## config.mk

```make
export PLATFORM = asap7
export DESIGN_NAME = comp2_serial
export DESIGN_NICKNAME = d
export VERILOG_FILES = /design/src/rtl/comp2_pkg.sv /design/src/rtl/comp2_digit.sv /design/src/rtl/comp2_serial.sv
export SDC_FILE = /design/constraint.sdc
export NUM_CORES = 1
export LEC_CHECK = 0
export BUFFER_PORTS_ARGS = -buffer_cell BUFx2_ASAP7_75t_R
export CELL_PAD_IN_SITES_DETAIL_PLACEMENT = 0
export CELL_PAD_IN_SITES_GLOBAL_PLACEMENT = 1
export CORE_MARGIN = 1
export CORE_UTILIZATION = 45
export CORNER = TC
export CTS_CLUSTER_DIAMETER = 5
export CTS_CLUSTER_SIZE = 40
export DETAILED_ROUTE_END_ITERATION = 7
export PLACE_DENSITY_LB_ADDON = 0.1
export SLEW_MARGIN = 20
export SYNTH_ARGS = -nofsm -noshare
export SYNTH_HDL_FRONTEND = slang
export SYNTH_SLANG_ARGS = --single-unit
```

## constraint.sdc

```tcl
# times in ps, capacitances in fF
create_clock -name clk -period 275 [get_ports clk]
set_input_delay 27.5 -clock clk [delete_from_list [all_inputs] [get_ports clk]]
set_output_delay 27.5 -clock clk [all_outputs]
set_load 2 [all_outputs]
```

## src/rtl/comp2_pkg.sv

```systemverilog
// comp2_pkg: shared definitions for the digit-serial two's-complement unit.
//   mode_t      : operation select (PASS, NEG, ABS, NABS)
//   state_t     : sequencing states (IDLE, RUN, DONE)
//   num_digits  : number of D-bit digits in an N-bit operand
//   cnt_width   : digit counter width, clog2(N/D) with a floor of 1
package comp2_pkg;

   typedef enum logic [1:0] {
      MODE_PASS = 2'b00,
      MODE_NEG  = 2'b01,
      MODE_ABS  = 2'b10,
      MODE_NABS = 2'b11
   } mode_t;

   typedef enum logic [1:0] {
      IDLE,
      RUN,
      DONE
   } state_t;

   function automatic int num_digits(input int n, input int d);
      return n / d;
   endfunction

   function automatic int cnt_width(input int n, input int d);
      int w;
      w = $clog2(n / d);
      return (w < 1) ? 1 : w;
   endfunction

endpackage

```

## src/rtl/comp2_digit.sv

```systemverilog
// comp2_digit: one D-bit digit slice of the serial complementer.
//   d         in  D  operand digit
//   carry_in  in  1  carry from the previous (less significant) digit
//   neg       in  1  1: produce ~d + carry_in, 0: pass d through
//   r         out D  result digit
//   carry_out out 1  carry into the next digit (carry_in when neg=0)
module comp2_digit
   import comp2_pkg::*;
#(
   parameter int D = 1
) (
   input  logic [D-1:0] d,
   input  logic         carry_in,
   input  logic         neg,
   output logic [D-1:0] r,
   output logic         carry_out
);

   logic [D:0] sum;

   always_comb begin
      sum       = {1'b0, ~d} + {{D{1'b0}}, carry_in};
      r         = d;
      carry_out = carry_in;
      if (neg) begin
         r         = sum[D-1:0];
         carry_out = sum[D];
      end
   end

endmodule

```

## src/rtl/comp2_serial.sv

```systemverilog
// comp2_serial: digit-serial two's-complement unit (PASS/NEG/ABS/NABS),
// D bits per cycle, least significant digit first.
//   clk   in  1  clock, rising edge
//   rst   in  1  synchronous active-high reset
//   start in  1  launch request, honoured only in IDLE
//   mode  in  2  operation select, latched with A
//   A     in  N  operand, latched on accepted start
//   busy  out 1  high while an operation is in flight
//   done  out 1  one-cycle pulse, C and ovf valid
//   C     out N  result, held until the next operation completes
//   ovf   out 1  most-negative overflow flag, held like C
// Optional build macro COMP2_SAT_EN: on overflow C saturates to the largest
// positive value instead of wrapping back to the most-negative value.
module comp2_serial
   import comp2_pkg::*;
#(
   parameter int N = 8,
   parameter int D = 1
) (
   input  logic         clk,
   input  logic         rst,
   input  logic         start,
   input  logic [1:0]   mode,
   input  logic [N-1:0] A,
   output logic         busy,
   output logic         done,
   output logic [N-1:0] C,
   output logic         ovf
);

   localparam int              NDIG     = num_digits(N, D);
   localparam int              CW       = cnt_width(N, D);
   localparam logic [CW-1:0]   LAST     = CW'(NDIG - 1);
   localparam logic [N-1:0]    MOST_NEG = N'(1) << (N - 1);
   localparam logic [N-1:0]    MAX_POS  = ~MOST_NEG;

   if (N % D != 0) begin : g_bad_digit
      $error("comp2_serial: N must be a multiple of D");
   end

   state_t         state, state_nxt;
   logic [CW-1:0]  cnt;
   logic           carry;
   logic           neg_q;
   logic           ovf_pend;
   logic           neg_sel;
   logic [N-1:0]   opnd;
   logic [N-1:0]   res;
   logic [D-1:0]   r_dig;
   logic           carry_nxt;

   comp2_digit #(.D(D)) u_digit (
      .d         (opnd[D-1:0]),
      .carry_in  (carry),
      .neg       (neg_q),
      .r         (r_dig),
      .carry_out (carry_nxt)
   );

   always_comb begin
      neg_sel = 1'b0;
      case (mode_t'(mode))
         MODE_PASS: neg_sel = 1'b0;
         MODE_NEG:  neg_sel = 1'b1;
         MODE_ABS:  neg_sel = A[N-1];
         MODE_NABS: neg_sel = ~A[N-1];
         default:   neg_sel = 1'b0;
      endcase
   end

   always_comb begin
      state_nxt = state;
      case (state)
         IDLE:    if (start) state_nxt = RUN;
         RUN:     if (cnt == LAST) state_nxt = DONE;
         DONE:    state_nxt = IDLE;
         default: state_nxt = IDLE;
      endcase
   end

   assign busy = (state != IDLE);

   always_ff @(posedge clk) begin
      if (rst) begin
         state    <= IDLE;
         cnt      <= '0;
         carry    <= 1'b1;
         neg_q    <= 1'b0;
         ovf_pend <= 1'b0;
         opnd     <= '0;
         res      <= '0;
         done     <= 1'b0;
         C        <= '0;
         ovf      <= 1'b0;
      end else begin
         state <= state_nxt;
         done  <= 1'b0;
         case (state)
            IDLE: begin
               if (start) begin
                  opnd     <= A;
                  cnt      <= '0;
                  carry    <= 1'b1;
                  neg_q    <= neg_sel;
                  ovf_pend <= neg_sel && (A == MOST_NEG);
               end
            end
            RUN: begin
               // Operand shifts right one digit per cycle; result digits enter
               // at the top so digit k ends up at bit k*D after N/D shifts.
               opnd  <= opnd >> D;
               res   <= (res >> D) | (N'(r_dig) << (N - D));
               carry <= carry_nxt;
               cnt   <= cnt + 1'b1;
            end
            DONE: begin
`ifdef COMP2_SAT_EN
               C <= ovf_pend ? MAX_POS : res;
`else
               C <= res;
`endif
               ovf  <= ovf_pend;
               done <= 1'b1;
            end
            default: ;
         endcase
      end
   end

endmodule

```

==> impl_results.md, run 1 <==
- Status: finished clean
- CP Capture Type: flip-flop
- WL final: 372 microns
- Die width: 9.079 microns
- Worst hold start: mode[0]
- WL per Instance: 1.453 microns
- Die area: 82.43 sq um
- Peak VDD IR: 2.590 mV
- Avg Vias per Cell: 5.980
- Area leader, netlist: DFFHQNx1
- Timing-limited maximum frequency: 4417 MHz
- CTS Buf Count: 5
- CTS Buffer Depth: 2
- Final min period: 226.4 ps
- Core area: about 47 sq um
- Static leakage power: between 20 and 25 nW
- WHS Endpoint: neg_q
- Critical Path RT: 324 ps
- Postcts setup bufs: 0
- Avg Cell Area, Syn: 0.1260 sq um
- TritonCTS sink count: 34
- DRC viols: 0
- Skew final: 4.885 ps
- Clk slew on worst S/H paths: around 32 ps
- # H-tree levels: 2
- Final WS setup: 48.60 ps
- Syn Nets: ~190
- WP data arrival: 275 ps
- Worst-path maximum fanout: 12
- Utilization after layout: between 50% and 60%
- Fillers: 275
- Initial Util: 47.60%
- Antenna diodes: 0
- #FFs+latches synth: 34
- Max cap viols: 0
- Cell Rows: 25
- HPWL Detailed: 266.6 microns
- Reg2reg start: state[0]
- GP Congestion: 0.5047
- Reg-to-reg endpoint: res[0]
- 1st-iter DRT viols: 36
- R2R Setup Slk: 49 ps
- Area share of the largest cell type after synthesis: 43.96%
- Depth of the worst register-to-register path: 5
- Drt first pass iters: 3
- Share of cells above drive strength 1: 35.92%
- Unrepaired setup endpoints after global routing: false
- Final worst path period share: 82.33%
- GRT Total Usage: under 10%
- Area Overhead vs Synth: 15.90%
- Pwr Density: ~12000 nW/um^2
- Root buffer cell: BUFx2
- Distinct cells, synth: 20
- Post-CTS Resized: 0
- Startpoint types: flip-flop
- DP Worst Slack: 52.98 ps
- IO Count: 24
- Syn Inst Count: approximately 180
- CTS tree: done
- Count of endpoints failing setup in the final report: 0
- Grt total ovfl: 0
- Top post-synthesis cells by area: DFFHQNx1, OA211x2, AO21x1
- YS warnings: 1
- Largest net degree at the start of global routing: 28
- Via count: 1531
- Hold Path Stages: 3
- Vias in the first global route: 1485
- Hold/Removal Path Class: input port to flip-flop
- Worst-skew pair later-pin latency: roughly 52 ps
- Final Hold Fails: 0
- TNS Setup: 0 ps
- Actual slew at the worst max-slew pin: 142.4 ps
- Max-slew violation count: 0
- Layout Nets: 218
- IO Port Bufs: 23
- DRT antenna net count: 0
- Post-Syn Area: 22.56 sq um
- Die H: roughly 9.1 microns
- First-pass GRT wire length: 631 microns
- Slew headroom: 55.51%
- Crit path kind: flip-flop to flip-flop
- Post-synthesis sequential area ratio: 43.96%
worst max-delay path, stage by stage, from the launching register on:
cell and delay [ps]:
DFFHQNx1 78, INVx3 13, NAND2x1 44, BUFx3 41
NAND2x1 10, OA211x2 35
Yosys cell counts, drive strengths merged:
library cell  number
BUF               12
OR3                4
AND3              11
OAI21              2
OR2                1
DFFHQN            34
XNOR2              2
OA211             26
OR4                5
INV               32
AO21              23
AOI21              4
AND2               3
NAND2             18
OR5                1
OA21               1
state kept, by name, indices dropped and copies added, names as in the netlist:
name,cells
ovf,1
carry,1
ovf_pend,1
cnt,3
C,8
done,1
state,2
neg_q,1
opnd,8
res,8
layout make-up:
class                   instances  area (sq um)  share of cell area [%]
clock buffers                   7        0.7727                   2.956
clock inverters                 1       0.07290                  0.2789
inverters                      32         1.429                   5.466
multi-input cells             101         10.15                   38.82
flip-flops and latches         34         9.914                   37.93
well taps                      50         1.458                   5.577
repair buffers                 31         2.347                   8.979
per-layer routing:
metal | part of all wire, % | up-vias | routed length [microns] | GRT usage [%]
M7 | 0 | - | 0 | 0
M6 | 0 | 0 | 0 | 0
M5 | 4.0 | 0 | 15 | 2.435
M4 | 8.9 | 16 | 33 | 3.206
M3 | 49 | 62 | 181 | 12.85
M2 | 38 | 799 | 143 | 11.92
M1 | - | 654 | - | -
placed cells by master, fill, tap and decap left out:
| master | synthesis | layout |
|---|---|---|
| BUFx3 | 3 | 6 |
| AO21x1 | 23 | 23 |
| AND3x4 | 1 | 1 |
| BUFx2 | 7 | 30 |
| OA21x2 | 1 | 1 |
| INVx1 | 31 | 31 |
| OR4x1 | 5 | 5 |
| AND2x2 | 3 | 3 |
| NAND2x1 | 18 | 18 |
| XNOR2x2 | 2 | 2 |
| OR2x2 | 1 | 1 |
| AND3x1 | 10 | 10 |
| AOI21x1 | 4 | 4 |
| INVx3 | 1 | 2 |
| OAI21x1 | 2 | 2 |
| DFFHQNx1 | 34 | 34 |
| OR3x1 | 4 | 4 |
| BUFx10 | 0 | 2 |
| OR5x1 | 1 | 1 |
| OA211x2 | 26 | 26 |
metrics by stage:
stage          cells  cell area [sq um]  hold WS [ps]  power [mW]
2_1_floorplan    179              22.56         39.41      0.2037
3_3_place_gp     246              25.15         54.57      0.2095
3_5_place_dp     246              25.15         55.11      0.2102
4_1_cts          255              26.07       0.01397      0.3071
5_1_grt          256              26.14         1.166      0.3144
6_report         256              26.14         4.154      0.3062
how the worst max path moves through the flow:
stage,start,endpoint,cells after the start
3_5_place_dp,state[0],res[0],5
6_report,state[0],res[0],5
4_1_cts,state[0],res[0],5
5_1_grt,state[0],res[0],5
2_1_floorplan,state[0],state[1],5
3_3_place_gp,state[0],res[0],5
cells by family (layout without fill, tap and decap cells):
kind of cell | after synthesis | count (layout) | share of synthesized area, %
buffers and inverters | 44 | 71 | 11.05
AO/OA/AOI/OAI | 56 | 56 | 25.92
XOR/XNOR | 2 | 2 | 1.422
flip-flops | 34 | 34 | 43.96
AND/OR/NAND/NOR | 43 | 43 | 17.65
power by group:
group          internal [mW]  leakage (nW)  switching, mW
Combinational         0.0224          14.5         0.0215
Sequential             0.155          7.56        0.00532
Clock                 0.0503          1.03         0.0517
Total                  0.228          23.1         0.0785
repair_timing:
action,in CTS,in global routing
endpoints found under the setup margin,0,0
hold buffers,1,1
hold endpoints to repair,3,1
(Power assumes the default switching activity.)
==> run 2, diff against run 1 <==
Clock period 275 ps to 210 ps, I/O delays scaled along.
==> impl_results.md, run 2 (synthesis gave the netlist of run 1 again) <==
- Most frequent cells in the layout: DFFHQNx1, BUFx2, INVx1
- Die H: between 9 and 10 microns
- Antenna diodes: 0
- Pwr Total: between 0.3 and 0.4 mW
- GP Congestion: 0.4893
- Cells along the critical path: INVx1 > AO21x1 > BUFx6f > NAND2x1 > OA211x2
- Cell Rows: 25
- Unrepaired setup endpoints after global routing: true
- HPWL Detailed: 272.7 microns
- TNS Setup: 0 ps
- Sw frac: 25.43%
- Skew final: 4.335 ps
- Slowest stage delay, CP: 74 ps
- Worst hold start: rst
- Worst-skew pair later-pin latency: between 50 and 60 ps
- Final worst path period share: a little over nine tenths
- DRC viols: 0
- Avg Vias per Cell: ~6.1
- M3 WL: 197 microns
- Root buffer cell: BUFx2
- R2R Setup Slk: approximately 4.6 ps
- Peak VDD IR: about 3.2 mV
- Most common cell after layout, fill and taps aside: DFFHQNx1
- Layout Nets: ~230
- Worst-path maximum fanout: 17
- Die width: 9.079 microns
- M4 WL: roughly 32 microns
- Gate power share: 16.1%
- Internal cell power: around 0.29 mW
- Count of endpoints failing setup in the final report: 0
- CP Buf/Inv Count: 2
- Die area: 82.43 sq um
- Worst path top cell family by delay: flip-flops
- Sw power: about 0.10 mW
- Reg-to-reg endpoint: opnd[4]
- DRT antenna net count: 0
- WP data arrival: 246 ps
- Vias in the first global route: 1526
- Slew headroom: 81.31%
- Depth of the worst register-to-register path: 5
- Core area: 47.39 sq um
- Sequential share of power: 53.1%
- Grt total ovfl: 0
- Area Overhead vs Synth: 19.20%
- Hold/Removal Path Class: input port to flip-flop
- Reg2reg start: state[1]
- Initial Util: 47.60%
- Status: finished clean
- Crit path kind: flip-flop to flip-flop
- Largest regs: C (8), opnd (8), res (8)
- WL M2: 142 microns
- GRT Total Usage: 6.388%
- Actual slew at the worst max-slew pin: 59.80 ps
- First-pass GRT wire length: 641 microns
- Share of cells above drive strength 1: 38.03%
- 1st-iter DRT viols: 29
- Clk slew on worst S/H paths: 30 ps
- Final Hold Fails: 0
- Slowest stage cell, crit path: DFFHQNx1
- Max-slew violation count: 0
- IO Count: 24
- Static leakage power: around 24 nW
- WL final: 388 microns
- CTS tree: done
- Startpoint types: flip-flop
- CP Capture Type: flip-flop
- CTS Buf Count: 5
- Hold Path Stages: 3
- Largest net degree at the start of global routing: 27
- # H-tree levels: 2
- Pwr Density: 14650 nW/um^2
- Drt first pass iters: 4
- Timing-limited maximum frequency: 4867 MHz
- IO Port Bufs: 23
- Via count: 1595
- WHS Endpoint: cnt[2]
- WL per Instance: between 1 and 1.5 microns
- Final min period: 205.4 ps
- Critical Path RT: around 250 ps
- TritonCTS sink count: 34
- CTS Buffer Depth: 2
- Clock Power Share: 30.8%
- Max cap viols: 0
run 2: layout make-up:
cell class	instances	area (sq um)
Clock buffer	8	0.7582
Fill cell	283	20.50
Inverter	32	1.429
Timing Repair Buffer	38	3.178
Sequential cell	34	9.914
Multi-Input combinational cell	101	10.15
Tap cell	50	1.458
run 2: metrics by stage:
step	instance area (sq um)	instances	setup WS (ps)	utilization, %	hold slack, ps
after floorplan	22.56	179	2.908	-	32.91
after global placement	25.53	249	5.888	53.88	47.87
after detailed placement	25.53	249	2.864	53.88	48.74
after CTS	26.59	261	2.455	56.12	3.566
after global routing	26.89	263	-2.361	56.74	3.937
final	26.89	263	4.552	56.74	5.919
run 2: power groups by stage:
stage	clock network, mW	logic (mW)	registers [mW]
5_1_grt	0.128	0.0663	0.210
4_1_cts	0.122	0.0620	0.209
3_3_place_gp	0	0.0592	0.218
3_5_place_dp	0	0.0598	0.218
6_report	0.121	0.0632	0.209
2_1_floorplan	0	0.0492	0.218
run 2: metal layers:
| layer | GRT usage, % | part of all wire (%) | up-vias |
|---|---|---|---|
| M2 | 11.47 | 37 | 845 |
| M4 | 3.154 | 8.2 | 15 |
| M3 | 13.89 | 51 | 67 |
| M7 | 0 | 0 | - |
| M1 | - | - | 668 |
| M6 | 0 | 0 | 0 |
| M5 | 2.435 | 3.9 | 0 |
run 2: worst max path at each step:
| stage | start | end | slack [ps] | depth (start not counted) |
|---|---|---|---|---|
| CTS | state[1] | ovf | 2 | 5 |
| floorplan | state[0] | state[1] | 3 | 5 |
| global placement | state[0] | ovf_pend | 6 | 5 |
| finish | state[1] | opnd[4] | 5 | 5 |
| detailed placement | state[1] | ovf | 3 | 5 |
| global route | state[1] | opnd[3] | -2 | 5 |
run 2: repair_timing:
action                                  in CTS  in global routing
setup buffers                                1                  2
endpoints found under the hold margin        5                  0
resized for setup                            0                  1
endpoints found under the setup margin       1                  9
pin swaps                                    0                  2
hold buffers                                 3                  0
run 2: tightest hold or removal path: stages:
cell and delay (ps):
BUFx2 13, BUFx2 27, AOI21x1 12
==> run 3, diff against run 2 <==
Clock period 210 ps to 190 ps, I/O delays scaled along.
==> impl_results.md, run 3 (synthesis gave the netlist of run 1 again) <==
- 1st-iter DRT viols: 31
- Max-slew violation count: 0
- Static leakage power: 27.21 nW
- Via count: 1639
- Avg Vias per Cell: 6.004
- CTS Buf Count: 5
- Worst-path maximum fanout: 10
- Final WS setup: -8.526 ps
- Timing-limited maximum frequency: 5037 MHz
- WL final: slightly above 400 microns
- Clock Power Share: between 40% and 50%
- Internal cell power: 0.3998 mW
- Largest net degree at the start of global routing: 28
- HPWL Detailed: between 200 and 300 microns
- Pwr Density: approximately 18000 nW/um^2
- Area Overhead vs Synth: 27.34%
- Crit path kind: flip-flop to flip-flop
- Clk slew on worst S/H paths: 36 ps
- DRT antenna net count: 0
- Hold/Removal Path Class: input port to flip-flop
- Gate power share: 15.1%
- Cell Rows: 25
- First-pass GRT wire length: 672 microns
- WP data arrival: 240 ps
- Unrepaired setup endpoints after global routing: true
- Core area: 47.39 sq um
- Failing checks: setup timing
- Die H: 9.079 microns
- Drt first pass iters: 4
- CTS tree: done
- Final worst path period share: 104.5%
- TNS Setup: -63.97 ps
- Worst-skew pair later-pin latency: 53 ps
- Most frequent cells in the layout: DFFHQNx1, BUFx2, INVx1
- CP Capture Type: flip-flop
- Actual slew at the worst max-slew pin: between 50 and 60 ps
- DRC viols: 0
- Sequential cell area: approximately 9.9 sq um
- Die width: just over 9 microns
- Peak VDD IR: between 5 and 6 mV
- Sw power: approximately 0.12 mW
- Largest regs: C (8), opnd (8), res (8)
- Sequential share of power: 44.2%
- Final min period: between 150 and 200 ps
- Vias in the first global route: roughly 1500
- CTS Buffer Depth: 2
- Initial Util: 47.60%
- GRT Total Usage: 6.599%
- Sw frac: 23.64%
- Fillers: about 270
- TritonCTS sink count: 34
- GP Congestion: 0.4956
- IO Count: 24
- Slew headroom: 81.43%
- Die area: 82.43 sq um
- Layout Nets: 235
- Antenna diodes: 0
- WL per Instance: 1.505 microns
- Area of the multi-input gates: 10.50 sq um
- Root buffer cell: BUFx2
- Share of cells above drive strength 1: 43.05%
- IO Port Bufs: 23
- Final Hold Fails: 0
- Status: finished with violations
- DP Worst Slack: -10.58 ps
- Max cap viols: 0
- Skew final: 5.349 ps
- Count of endpoints failing setup in the final report: 13
- Critical Path RT: 231 ps
- # H-tree levels: 2
- Grt total ovfl: 0
- Startpoint types: flip-flop
## run 3: changes by cell type in the layout (fill, tap and decap cells not counted), moves of 2 or more
cell / change
NAND2x1: -5
BUFx2: +2
BUFx3: +5
BUFx24: +2
NAND2x2: +5
## run 3: per-stage QoR
| stage | util (%) | cells | power (mW) | hold WS (ps) | instance area, sq um |
|---|---|---|---|---|---|
| 4_1_cts | 59.14 | 268 | 0.5193 | 0.7197 | 28.02 |
| 5_1_grt | 60.62 | 273 | 0.5351 | 6.441 | 28.72 |
| 6_report | 60.62 | 273 | 0.5235 | 10.53 | 28.72 |
| 3_3_place_gp | 54.98 | 253 | 0.3096 | 46.69 | 26.05 |
| 2_1_floorplan | - | 179 | 0.2963 | 27.27 | 22.72 |
| 3_5_place_dp | 54.98 | 253 | 0.3106 | 47.27 | 26.05 |
## run 3: worst max-delay path, stage by stage (launching register included)
cell and delay (ps):
DFFHQNx1 60, BUFx3 27, INVx4 11, BUFx6f 21
AND3x1 25, AO21x1 17, OA211x2 26
## run 3: area by class of cell
| class | instances | area share [%] |
|---|---|---|
| timing repair buffer | 48 | 14.26 |
| inverter | 32 | 5.025 |
| sequential | 34 | 34.52 |
| clock buffer | 7 | 4.315 |
| multi-input combinational | 101 | 36.55 |
| clock inverter | 1 | 0.2538 |
| tap | 50 | 5.076 |
## run 3: power by group through the flow
stage	Combinational, mW	Clock (mW)	Sequential (mW)
final	0.0791	0.213	0.231
after global placement	0.0688	0	0.241
after global routing	0.0828	0.221	0.232
after floorplan	0.0558	0	0.240
after detailed placement	0.0696	0	0.241
after CTS	0.0742	0.214	0.231
## run 3: metal layers
| metal | vias up | share of wire [%] | wire length, microns | track usage [%] |
|---|---|---|---|---|
| M1 | 688 | - | - | - |
| M4 | 18 | 9.5 | 39 | 3.154 |
| M6 | 0 | 0 | 0 | 0 |
| M5 | 0 | 3.6 | 15 | 2.381 |
| M7 | - | 0 | 0 | 0 |
| M3 | 77 | 50 | 205 | 13.81 |
| M2 | 856 | 37 | 151 | 12.69 |
## run 3: worst paths after layout
kind                            startpoint        to  slack (ps)  cells after the start
worst max register to register    state[0]   opnd[1]          -9                      6
worst min-delay path               mode[0]     neg_q          11                      4
worst max-delay path              state[0]   opnd[1]          -9                      6
worst min register to register      cnt[2]  state[1]          67                      2
## run 3: timing repair
item | in CTS | in global routing
gates cloned | 0 | 2
setup buffers | 1 | 1
hold buffers | 6 | 2
gates resized for setup | 3 | 10
endpoints found under the setup margin | 12 | 23
endpoints found under the hold margin | 6 | 1
pin swaps | 3 | 1
